$ cat config.mk
export PLATFORM = asap7
export DESIGN_NAME = z5xp1_inverse_seq
export DESIGN_NICKNAME = d
export VERILOG_FILES = /design/src/rtl/z5xp1_inverse_seq.sv
export SDC_FILE = /design/constraint.sdc
export NUM_CORES = 1
export LEC_CHECK = 0
export BUFFER_PORTS_ARGS = -buffer_cell BUFx3_ASAP7_75t_R
export CAP_MARGIN = 20
export CORE_MARGIN = 1.5
export CORE_UTILIZATION = 47
export CORNER = TC
export DETAILED_ROUTE_END_ITERATION = 8
export GPL_TIMING_DRIVEN = 0
export HOLD_SLACK_MARGIN = 6.0
export PLACE_DENSITY = 0.74
export RECOVER_POWER = 100
export SYNTH_ARGS = -nofsm -noshare
export SYNTH_HDL_FRONTEND = slang
export SYNTH_SLANG_ARGS = --single-unit
export TNS_END_PERCENT = 1
$ cat constraint.sdc
# times in ps, capacitances in fF
create_clock -name clk -period 360 [get_ports clk]
set_input_delay 108 -clock clk [delete_from_list [all_inputs] [get_ports clk]]
set_output_delay 108 -clock clk [all_outputs]
set_load 0.5 [all_outputs]
$ cat src/rtl/z5xp1_inverse_seq.sv
// z5xp1_inverse_seq: sequential decoder for the z = MUL*x + ADD code.
// Recovers x = (z - ADD) / MUL with a restoring divider that produces one
// quotient bit per cycle, MSB first. Codes that have no preimage are flagged:
// err_range means z < ADD or x does not fit in XW bits. err_mod means z - ADD
// is not a multiple of MUL. Both sides use valid/ready. The block takes one
// code at a time.
module z5xp1_inverse_seq #(
  parameter int XW  = 7,
  parameter int ZW  = 10,
  parameter int MUL = 5,
  parameter int ADD = 1
) (
  input  logic          clk,
  input  logic          rst_n,
  input  logic          in_valid,
  output logic          in_ready,
  input  logic [ZW-1:0] z_i,
  output logic          out_valid,
  input  logic          out_ready,
  output logic [XW-1:0] x_o,
  output logic          err_mod,
  output logic          err_range
);

  // The remainder never reaches MUL. One extra bit holds the trial value
  // before the subtract step.
  localparam int RW = $clog2(MUL) + 1;
  localparam int CW = (ZW > 1) ? $clog2(ZW) : 1;
  localparam logic [RW:0]   MUL_T  = (RW + 1)'(MUL);
  localparam logic [ZW:0]   ADD_W  = (ZW + 1)'(ADD);
  localparam logic [CW-1:0] CNT_TOP = CW'(ZW - 1);

  typedef enum logic [1:0] {
    IDLE = 2'd0,
    PREP = 2'd1,
    DIV  = 2'd2,
    DONE = 2'd3
  } state_t;

  state_t state, state_nxt;

  logic [ZW-1:0] z_q;       // code captured at the accept edge
  logic [ZW-1:0] d;         // dividend z - ADD (low ZW bits)
  logic          under;     // borrow out of z - ADD: z < ADD
  logic [RW-1:0] rem;       // running remainder
  logic [ZW-1:0] q;         // quotient under construction
  logic [CW-1:0] cnt;       // index of the dividend bit being consumed
  logic          div_last;  // cnt==0 step done; flags are resolved next cycle

  logic [ZW:0]   diff;
  logic [RW:0]   trial;
  logic [RW:0]   trial_sub;
  logic          trial_ge;
  logic [RW-1:0] rem_nxt;
  logic          range_flag;
  logic          mod_flag;

  // Subtract the offset with one extra bit so that the borrow shows z < ADD.
  assign diff = {1'b0, z_q} - ADD_W;

  // One restoring-division step: shift in the next dividend bit, then subtract if it fits.
  assign trial     = {rem, d[cnt]};
  assign trial_ge  = (trial >= MUL_T);
  assign trial_sub = trial - MUL_T;
  assign rem_nxt   = trial_ge ? trial_sub[RW-1:0] : trial[RW-1:0];

  // Error classification from the finished quotient and remainder.
  assign range_flag = under | (|q[ZW-1:XW]);
  assign mod_flag   = ~under & (rem != '0);

  assign in_ready  = (state == IDLE);
  // out_valid is decoded from the state register, so reset drops it at once.
  assign out_valid = (state == DONE);

  // State register.
  always_ff @(posedge clk or negedge rst_n) begin
    // NOTE: sequential state uses non-blocking assignments so that every
    // register updates from the values held before the clock edge.
    if (!rst_n) state <= IDLE;
    else        state <= state_nxt;
  end

  // Next-state logic.
  always_comb begin
    // NOTE: a default comes first, so every path assigns state_nxt and no latch is inferred.
    state_nxt = state;
    unique case (state)
      IDLE: if (in_valid) state_nxt = PREP;
      PREP: state_nxt = DIV;
      DIV:  if (div_last) state_nxt = DONE;
      DONE: if (out_ready) state_nxt = IDLE;
      default: state_nxt = IDLE;
    endcase
  end

  // Datapath: capture, prepare, divide, then register the result on entry to DONE.
  always_ff @(posedge clk or negedge rst_n) begin
    if (!rst_n) begin
      z_q       <= '0;
      d         <= '0;
      under     <= 1'b0;
      rem       <= '0;
      q         <= '0;
      cnt       <= '0;
      div_last  <= 1'b0;
      x_o       <= '0;
      err_mod   <= 1'b0;
      err_range <= 1'b0;
    end else begin
      unique case (state)
        IDLE: begin
          if (in_valid) z_q <= z_i;
        end
        PREP: begin
          d        <= diff[ZW-1:0];
          under    <= diff[ZW];
          rem      <= '0;
          q        <= '0;
          cnt      <= CNT_TOP;
          div_last <= 1'b0;
        end
        DIV: begin
          if (!div_last) begin
            rem    <= rem_nxt;
            q[cnt] <= trial_ge;
            if (cnt == '0) div_last <= 1'b1;
            else           cnt      <= cnt - 1'b1;
          end else begin
            err_range <= range_flag;
            err_mod   <= mod_flag;
            x_o       <= (range_flag | mod_flag) ? '0 : q[XW-1:0];
          end
        end
        DONE: ; // hold the result stable until out_ready
        default: ;
      endcase
    end
  end

endmodule

==> summary.md, run 1 <==
| Metric | Value |
|---|---|
| Final GP Congestion | `between 0.5 and 0.6` |
| Max capacitance violation total | `0` |
| Final setup TNS | `0 ps` |
| Syn Area/Cell | `between 0.1 and 0.15 um2` |
| Synth cell types | `32` |
| Share of the synthesized area in the top cell type | `0.469` |
| Die Area | `about 150 um2` |
| Htree depth | `2` |
| Area growth, synth to finish | `16.2%` |
| Vias in the first global route | `~2600` |
| R2R depth | `9` |
| Die W | `between 10 and 15 um` |
| Slew Viols, Final | `0` |
| Setup crit end | `q[8]` |
| DP Worst Slack | `about 43 ps` |
| DRC errors left | `0` |
| # setup viols final | `0` |
| Final period util | `0.939` |
| Synth area leader | `DFFASRHQNx1` |
| CTS root buf | `BUFx2` |
| Max Fclk | `between 2000 and 3000 MHz` |
| TritonCTS Buffers | `5` |
| Leakage | `32.7 nW` |
| Clock slew at reported path FFs | `between 40 and 50 ps` |
| Worst-Skew Late Latency | `just under 60 ps` |
| RR Endpoint | `q[8]` |
| Synth Cell Area | `just over 40 um2` |
| Synth area leaders | `DFFASRHQNx1 (47%), AO21x1 (5.1%), NAND2x1 (5.1%)` |
| Worst Path Arrival | `396 ps` |
| CP cell instances | `BUFx2, BUFx2, OA21x2, AO21x1, OA21x2, BUFx6f, OA211x2, BUFx6f, AO33x2` |
| Pin count of the biggest net entering global routing | `52` |
| Hold Buf Count CTS | `0` |
| Most frequent cell after synthesis | `DFFASRHQNx1` |
| Clock buffer depth | `2` |
| DR WL/cell | `roughly 1.6 um` |
| Postcts setup bufs | `0` |
| Min-Delay Path Class | `in -> reg` |
| Worst vdd ir | `4.05 mV` |
| Register area share after synthesis | `0.469` |
| FF-to-FF setup slack | `~22 ps` |
| Cell Rows | `34` |
| Initial core utilization | `0.480` |
| IO Pins | `25` |
| Synth warn | `1` |
| Port bufs | `24` |
| Kind of critical path | `reg -> reg` |
| DP Wirelength | `between 500 and 600 um` |
| Placed cell count | `430` |
| Vias post-DR | `roughly 2700` |
| Ratio of cells with drive above 1 in the final layout | `0.276` |
| CP Max Fanout | `10` |
| Main synth FF type | `DFFASRHQNx1` |
| Flops & latches, synth | `just over 50` |
| Post-Synthesis Cells | `roughly 290` |
| Setup ws final | `between 20 and 25 ps` |
| RSZ-0062 raised after global routing | `false` |
| Hold Slack | `a little under 50 ps` |
| Status | `complete, no violations` |
| Post-synth top cells | `DFFASRHQNx1 (51), INVx1 (38), AO21x1 (24), NAND2x1 (24), AND2x2 (21)` |
| Clock skew | `around 6.6 ps` |
| Post-DRT Antenna Nets | `0` |
| Post-route insts no fill | `between 400 and 500` |
| Via-to-Cell Ratio | `just over 6` |
| Total Wirelength | `roughly 700 um` |
| Worst Path Required | `418 ps` |
| Clock sinks | `51` |
| Nets | `approximately 380` |
| Crit end category | `flip-flop` |
| CTS tree | `built` |
| Drt pass-1 iters | `3` |
| GRT Overall Usage | `0.0586` |
| Power Density | `16100 nW/um2` |
| Reg2Reg Launch Point | `cnt[1]` |
| First-pass GRT wire length | `roughly 1200 um` |
| 1st-iter DRT viols | `60` |
| Core Box Area | `85.8 um2` |
| Post-CTS sizing | `0` |
| Post-synth ARST share | `1.00` |
| Slowest cell on the critical path | `DFFASRHQNx1` |
| Die Y | `about 12 um` |
| Crit path largest cell delay | `~64 ps` |
| Worst Max-Slew Pin Slew | `roughly 230 ps` |
| GR Overflow Total | `0` |
| Crit start category | `flip-flop` |
| Antenna Cells | `0` |
| Worst setup path startpoint | `cnt[1]` |
| Fin crit period | `338 ps` |
| Worst slew margin | `0.294` |
| Endpoints failing hold | `0` |
-- worst max-delay path: cells and delay by family (launching register included) --
kind	cells	cell delay, ps
buffers and inverters	4	113
DFF	1	64
AOI/OAI and AO/OA	5	156
-- layout make-up --
type                    count  area (um2)
plain buffers              18        1.63
well taps                  68        1.98
fillers                   494        37.9
repair buffers             24        1.92
tie cells                  51        2.23
flip-flops and latches     51        19.3
clock inverters             2       0.190
clock buffers               6       0.539
multi-input cells         180        18.4
inverters                  38        1.66
-- through the flow --
| step | util | total power [W] | instance area [um2] |
|---|---|---|---|
| detailed placement | 0.554 | 0.000699 | 47.5 |
| floorplan | - | 0.000639 | 43.4 |
| global route | 0.558 | 0.000802 | 47.9 |
| global placement | 0.554 | 0.000693 | 47.5 |
| finish | 0.558 | 0.000770 | 47.9 |
| CTS | 0.562 | 0.000779 | 48.2 |
-- placed cells by master, fill, tap and decap left out, types with 2 or more instances in the layout --
| cell | n |
|---|---|
| BUFx6f | 4 |
| BUFx2 | 30 |
| OR4x1 | 2 |
| NAND3x1 | 2 |
| AO221x1 | 4 |
| AO32x1 | 11 |
| AOI21x1 | 2 |
| OR3x1 | 9 |
| NOR2x1 | 18 |
| AO21x1 | 24 |
| XNOR2x2 | 8 |
| OA21x2 | 11 |
| AO33x2 | 2 |
| NAND2x1 | 24 |
| OAI21x1 | 5 |
| OAI22x1 | 4 |
| TIEHIx1 | 51 |
| INVx1 | 38 |
| OA211x2 | 5 |
| AND3x1 | 19 |
| AND2x2 | 21 |
| BUFx3 | 12 |
| DFFASRHQNx1 | 51 |
-- flip-flops by register name (all words and copies together), names as in the netlist --
name,cells
z_q,10
under,1
err_range,1
cnt,4
rem,4
div_last,1
q,10
state,2
x_o,7
err_mod,1
d,10
-- routing by layer --
layer	routed length, um	part of all wire	vias up	track usage
M5	9	0.013	0	0.0116
M3	366	0.52	123	0.125
M1	-	-	1082	-
M2	260	0.37	1507	0.129
M4	64	0.091	15	0.0199
M6	0	0	0	0
M7	0	0	-	0
-- where the power goes --
part	total [W]	leakage, nW	switching (W)	internal [W]
sequential	0.000263	8.21	0.0000463	0.000217
combinational	0.000424	23.6	0.000217	0.000207
clock	0.0000828	0.810	0.0000559	0.0000269
total	0.000770	32.7	0.000319	0.000451
-- cell families after synthesis --
| logic type | count (synthesis) | synth area share |
|---|---|---|
| simple gates | 100 | 0.221 |
| compound gates | 71 | 0.190 |
| buf+inv | 56 | 0.0835 |
| flops | 51 | 0.469 |
| xor+xnor | 9 | 0.0350 |
| other cells | 1 | 0.00106 |
-- worst min-delay path by stage --
stage                         start  endpoint  slack (ps)  depth (start not counted)
after floorplan             err_mod   err_mod          55                          1
after global placement      err_mod   err_mod          57                          1
after detailed placement    err_mod   err_mod          58                          1
after CTS                 out_ready  state[1]          48                          2
after global routing      out_ready  state[1]          46                          2
final                     out_ready  state[1]          49                          2
Power figures use the tool's default switching activity.
==> run 2, diff against run 1 <==
Settings changed: CORE_UTILIZATION 47 to 50, PLACE_DENSITY 0.74 to 0.77.
==> run 2 against run 1 <==
- first-iteration DRC count up 120%
- register-to-register slack better by 4 ps
- combinational power about the same
- clock skew down 0.67 ps
- clock power about the same
- clock-buffer cell count stayed put
- flip-flop and latch count did not move
- wire length fell by 3.0%
- global-route usage shrank 0.091 points
- sequential share of layout area about the same
- critical path depth did not move
==> summary.md, run 2 (synthesis results as in run 1) <==
| Metric | Value |
|---|---|
| Status | `complete, no violations` |
| Pin count of the biggest net entering global routing | `52 (unchanged)` |
| GRT Overall Usage | `0.0577 (-0.000914)` |
| Crit start category | `flip-flop` |
| Die Y | `12.1 um (-2.3%)` |
| Final core occ | `0.595 (+0.0369)` |
| 1st-iter DRT viols | `132 (+120%)` |
| Worst Path Buf+Inv | `4 (unchanged)` |
| Min-Delay Path Class | `in -> reg` |
| Endpoints failing hold | `0 (unchanged)` |
| Leakage | `32.7 nW (unchanged)` |
| Cell Rows | `33 (-2.9%)` |
| Initial core utilization | `0.513 (+0.0323)` |
| GR Overflow Total | `0 (unchanged)` |
| Htree depth | `2 (unchanged)` |
| RSZ-0062 raised after global routing | `false` |
| Final setup TNS | `0 ps (unchanged)` |
| Worst Hold Launch | `out_ready` |
| Fin crit period | `334 ps (-4.15 ps)` |
| Kind of critical path | `reg -> reg` |
| Vias post-DR | `2715 (-0.44%)` |
| Worst slew margin | `0.312 (+0.0176)` |
| Worst Path Arrival | `392 ps (-4 ps)` |
| Worst-Skew Late Latency | `59 ps (about the same)` |
| Hold Slack | `49.5 ps (+0.626 ps)` |
| Ratio of cells with drive above 1 in the final layout | `0.276 (unchanged)` |
| Post-DRT Antenna Nets | `0 (unchanged)` |
| Area growth, synth to finish | `16.1%` |
| Slowest cell on the critical path | `DFFASRHQNx1` |
| Clock skew | `5.93 ps (-0.669 ps)` |
| First-pass GRT wire length | `1140 um (-3.6%)` |
| Drt pass-1 iters | `4 (+1)` |
| Power Density | `16100 nW/um2 (about the same)` |
| Slew Viols, Final | `0 (unchanged)` |
| Crit end category | `flip-flop` |
| Total Wirelength | `679 um (-3.0%)` |
| Final GP Congestion | `0.562 (+4.7%)` |
| Crit path largest cell delay | `64 ps (about the same)` |
| Antenna Cells | `0 (unchanged)` |
| Reg2Reg Launch Point | `cnt[1]` |
| DRC errors left | `0 (unchanged)` |
| Port bufs | `24 (unchanged)` |
| CTS root buf | `BUFx2` |
| # setup viols final | `0 (unchanged)` |
| Commonest cells after routing, fill and taps aside | `DFFASRHQNx1 (51), TIEHIx1 (51), INVx1 (38)` |
| Nets | `383 (unchanged)` |
| Clock sinks | `51 (unchanged)` |
| CP cell instances | `BUFx2, BUFx2, OA21x2, AO21x1, OA21x2, BUFx6f, OA211x2, BUFx6f, AO33x2` |
| Largest delay contributor family on the critical path | `compound AO/OA/AOI/OAI gates` |
| FF-to-FF setup slack | `26 ps (+4 ps)` |
| Clock slew at reported path FFs | `46 ps (-3 ps)` |
| DR WL/cell | `1.56 um (-2.6%)` |
| WHS Endpoint | `state[1]` |
| Core Box Area | `80.4 um2 (-6.3%)` |
| # fillers | `446 (-9.7%)` |
| Die W | `12.1 um (-2.3%)` |
| CP Max Fanout | `10 (unchanged)` |
| Worst Max-Slew Pin Slew | `220 ps (-5.65 ps)` |
| Post-CTS sizing | `0 (unchanged)` |
| Vias in the first global route | `2502 (-1.9%)` |
| Final period util | `0.927 (-0.0115)` |
| R2R depth | `9 (unchanged)` |
| IO Pins | `25 (unchanged)` |
| Largest registers | `d x10, q x10, z_q x10` |
| Worst vdd ir | `4.17 mV (+3.0%)` |
| TritonCTS Buffers | `5 (unchanged)` |
| Hold path cells | `2 (unchanged)` |
| Multi-input logic area | `18.4 um2 (unchanged)` |
| Worst Path Required | `418 ps (about the same)` |
| Postcts setup bufs | `0 (unchanged)` |
| Clock buffer depth | `2 (unchanged)` |
| Hold Buf Count CTS | `0 (unchanged)` |
| Max capacitance violation total | `0 (unchanged)` |
| Max Fclk | `3000 MHz (+1.2%)` |
| Via-to-Cell Ratio | `6.23 (about the same)` |
| Die Area | `146 um2 (-4.6%)` |
| CTS tree | `built` |
| RR Endpoint | `q[8]` |
| DP Wirelength | `513 um (-4.3%)` |
| Reg area | `19.3 um2 (unchanged)` |
[run 2: power breakdown]
part	internal, W	switching, W	leakage [nW]
registers	0.000217	0.0000461	8.21
clock network	0.0000269	0.0000561	0.810
logic	0.000207	0.000216	23.6
[run 2: per-stage QoR]
| step | instance area, um2 | total power (W) | std cells | setup slack, ps |
|---|---|---|---|---|
| after floorplan | 43.4 | 0.000639 | 338 | 52.6 |
| after global placement | 47.4 | 0.000692 | 428 | 43.8 |
| after detailed placement | 47.4 | 0.000697 | 428 | 43.9 |
| after CTS | 48.1 | 0.000777 | 436 | 38.5 |
| after global routing | 47.8 | 0.000800 | 436 | 19.5 |
| final | 47.8 | 0.000769 | 436 | 26.3 |
[run 2: final cells by class]
cell class	count	area share
sequential	51	0.404
multi-input combinational	180	0.384
tie	51	0.0466
timing repair buffer	24	0.0402
tap	66	0.0402
inverter	38	0.0348
buffer	18	0.0341
clock buffer	6	0.0113
clock inverter	2	0.00396
[run 2: worst max-delay path by stage]
| stage | startpoint | endpoint | slack (ps) | cells after the start |
|---|---|---|---|---|
| after global placement | cnt[0] | q[8] | 44 | 8 |
| after floorplan | cnt[0] | q[8] | 53 | 8 |
| final | cnt[1] | q[8] | 26 | 9 |
| after global routing | cnt[1] | q[8] | 19 | 9 |
| after detailed placement | cnt[2] | q[8] | 44 | 9 |
| after CTS | state[1] | in_ready | 38 | 3 |
[run 2: worst register-to-register path, delay by kind of cell, from the launching register on]
family                 cells  stage delay, ps
buffers and inverters      4             112
AOI/OAI and AO/OA          5             158
DFF                        1              64
[run 2: per-layer routing]
layer,global-route usage,wire [um],vias to the layer above
M6,0,0,0
M3,0.131,367,124
M1,-,-,1082
M2,0.116,243,1489
M4,0.0199,55,20
M7,0,0,-
M5,0.0119,12,0
==> run 3, diff against run 2 <==
Settings changed: CORE_UTILIZATION 50 to 45, PLACE_DENSITY 0.77 to 0.72.
==> run 3 against run 2 <==
- die area is 8.3% higher
- register-to-register slack worse by 2 ps
- via count is 1.9% higher
- non-clock buffer count stayed put
- sequential share of layout area is 0.18 points lower
- first-iteration DRC count is 21% lower
- power is 1.8% higher
- utilization is 4.5 points lower
- cell count is 0.46% higher
- sequential power hardly changed
- clock skew is 0.38 ps higher
- critical path depth stayed put
- critical path type unchanged
- critical endpoint unchanged
==> summary.md, run 3 (synthesis results as in run 1) <==
| Metric | Value |
|---|---|
| Fin crit period | `336 ps (+2.01 ps)` |
| NetSw | `0.000319 W (+0.40%)` |
| Hold path cells | `2 (unchanged)` |
| IO Pins | `25 (unchanged)` |
| Postcts setup bufs | `0 (unchanged)` |
| Status | `complete, no violations` |
| # fillers | `501 (+12%)` |
| Antenna Cells | `0 (unchanged)` |
| # setup viols final | `0 (unchanged)` |
| Via-to-Cell Ratio | `6.32 (+1.4%)` |
| Final setup TNS | `0 ps (unchanged)` |
| Final core occ | `0.551 (-0.0445)` |
| Clock skew | `6.31 ps (+0.379 ps)` |
| Worst-Skew Late Latency | `59 ps (about the same)` |
| R2R depth | `9 (unchanged)` |
| CTS tree | `built` |
| Die W | `12.6 um (+4.1%)` |
| Post-DRT Antenna Nets | `0 (unchanged)` |
| GR Overflow Total | `0 (unchanged)` |
| Vias in the first global route | `2547 (+1.8%)` |
| Pin count of the biggest net entering global routing | `52 (unchanged)` |
| Crit end category | `flip-flop` |
| Reg2Reg Launch Point | `cnt[1]` |
| Die Area | `158 um2 (+8.3%)` |
| Slew Viols, Final | `0 (unchanged)` |
| Logic pwr share | `0.541 (-0.009)` |
| Port bufs | `24 (unchanged)` |
| Final period util | `0.933 (+0.00558)` |
| Worst Path Required | `419 ps (about the same)` |
| Max Fclk | `2980 MHz (-0.60%)` |
| Final GP Congestion | `0.568 (+1.1%)` |
| Die Y | `12.6 um (+4.1%)` |
| Endpoints failing hold | `0 (unchanged)` |
| GRT Overall Usage | `0.0543 (-0.00344)` |
| Worst Max-Slew Pin Slew | `227 ps (+7.34 ps)` |
| First-pass GRT wire length | `1170 um (+2.6%)` |
| Area growth, synth to finish | `16.6%` |
| FF-to-FF setup slack | `24 ps (-2 ps)` |
| 1st-iter DRT viols | `104 (-21%)` |
| Leakage | `33.0 nW (+0.91%)` |
| Sw frac | `0.408 (-0.00577)` |
| Ratio of cells with drive above 1 in the final layout | `0.276 (unchanged)` |
| Htree depth | `2 (unchanged)` |
| Nets | `383 (unchanged)` |
| Hold Buf Count CTS | `0 (unchanged)` |
| RSZ-0062 raised after global routing | `false` |
| CP Max Fanout | `10 (unchanged)` |
| DRC errors left | `0 (unchanged)` |
| Post-CTS sizing | `0 (unchanged)` |
| Largest registers | `d x10, q x10, z_q x10` |
| Total Wirelength | `706 um (+4.0%)` |
| Cell Rows | `34 (+3.0%)` |
| Worst slew margin | `0.289 (-0.0229)` |
| Commonest cells after routing, fill and taps aside | `DFFASRHQNx1 (51), TIEHIx1 (51), INVx1 (38)` |
| Clk pwr share | `0.121 (+0.013)` |
| Drt pass-1 iters | `4 (unchanged)` |
| Sequential share of power | `0.337 (-0.005)` |
| Clock buffer depth | `2 (unchanged)` |
| Max capacitance violation total | `0 (unchanged)` |
| Clock sinks | `51 (unchanged)` |
| DP Wirelength | `529 um (+3.1%)` |
| Vias post-DR | `2767 (+1.9%)` |
| Initial core utilization | `0.472 (-0.0405)` |
| Worst Hold Launch | `out_ready` |
| RR Endpoint | `q[8]` |
| Crit start category | `flip-flop` |
| TritonCTS Buffers | `5 (unchanged)` |
| WHS Endpoint | `state[1]` |
| Clock slew at reported path FFs | `46 ps (about the same)` |
| Power Density | `16300 nW/um2 (+1.4%)` |
| Int Pwr | `0.000464 W (+2.8%)` |
| Worst vdd ir | `4.73 mV (+13%)` |
| Min-Delay Path Class | `in -> reg` |
| Worst Path Arrival | `394 ps (+2 ps)` |
| Kind of critical path | `reg -> reg` |
| DR WL/cell | `1.61 um (+3.5%)` |
| CTS root buf | `BUFx2` |
| Core Box Area | `87.2 um2 (+8.6%)` |
==> run 3: changes by cell type in the layout (fill, tap and decap cells not counted), sizes merged <==
cell / previous run / this run
BUF: 48 / 49
INV: 40 / 39
==> run 3: area by class of cell <==
cell class	instances	area, um2	area share
sequential	51	19.3	0.402
multi-input combinational	180	18.4	0.383
tie	51	2.23	0.0464
tap	68	1.98	0.0413
timing repair buffer	24	1.92	0.0401
inverter	38	1.66	0.0346
buffer	18	1.63	0.0340
clock buffer	7	0.773	0.0161
clock inverter	1	0.117	0.00243
==> run 3: worst max path at each step <==
stage	from	end	cells past startpoint
final	cnt[1]	q[8]	9
after global routing	cnt[1]	q[8]	9
after CTS	cnt[2]	q[9]	9
after detailed placement	cnt[2]	q[8]	9
after global placement	cnt[0]	q[8]	8
after floorplan	cnt[0]	q[8]	8
==> run 3: worst max-delay path, cell delays in order, from the launching register on <==
cell         delay (ps)
DFFASRHQNx1          63
BUFx2                32
BUFx2                38
OA21x2               30
AO21x1               25
OA21x2               27
BUFx6f               21
OA211x2              33
BUFx6f               21
AO33x2               41
==> run 3: power groups by stage <==
stage	sequential [W]	combinational, W	clock [W]
after floorplan	0.000265	0.000375	0
after detailed placement	0.000271	0.000429	0
after CTS	0.000265	0.000430	0.0000963
after global routing	0.000269	0.000446	0.000101
after global placement	0.000270	0.000424	0
final	0.000264	0.000424	0.0000951
==> run 3: layer usage <==
metal / vias up / wire length (um) / global-route usage
M2: 1569 / 282 / 0.117
M1: 1082 / - / -
M6: 0 / 0 / 0
M4: 12 / 43 / 0.0182
M3: 104 / 369 / 0.117
M7: - / 0 / 0
M5: 0 / 10 / 0.00958
==> run 3: stage by stage <==
| stage | setup WS [ps] | power (W) | cell area (um2) | std cells | hold WS [ps] |
|---|---|---|---|---|---|
| floorplan | 52.6 | 0.000639 | 43.4 | 338 | 54.8 |
| global placement | 43.5 | 0.000693 | 47.5 | 430 | 56.6 |
| detailed placement | 43.2 | 0.000700 | 47.5 | 430 | 57.7 |
| CTS | 38.1 | 0.000791 | 48.4 | 438 | 48.9 |
| global route | 18.9 | 0.000816 | 48.0 | 438 | 45.9 |
| finish | 24.3 | 0.000783 | 48.0 | 438 | 49.4 |
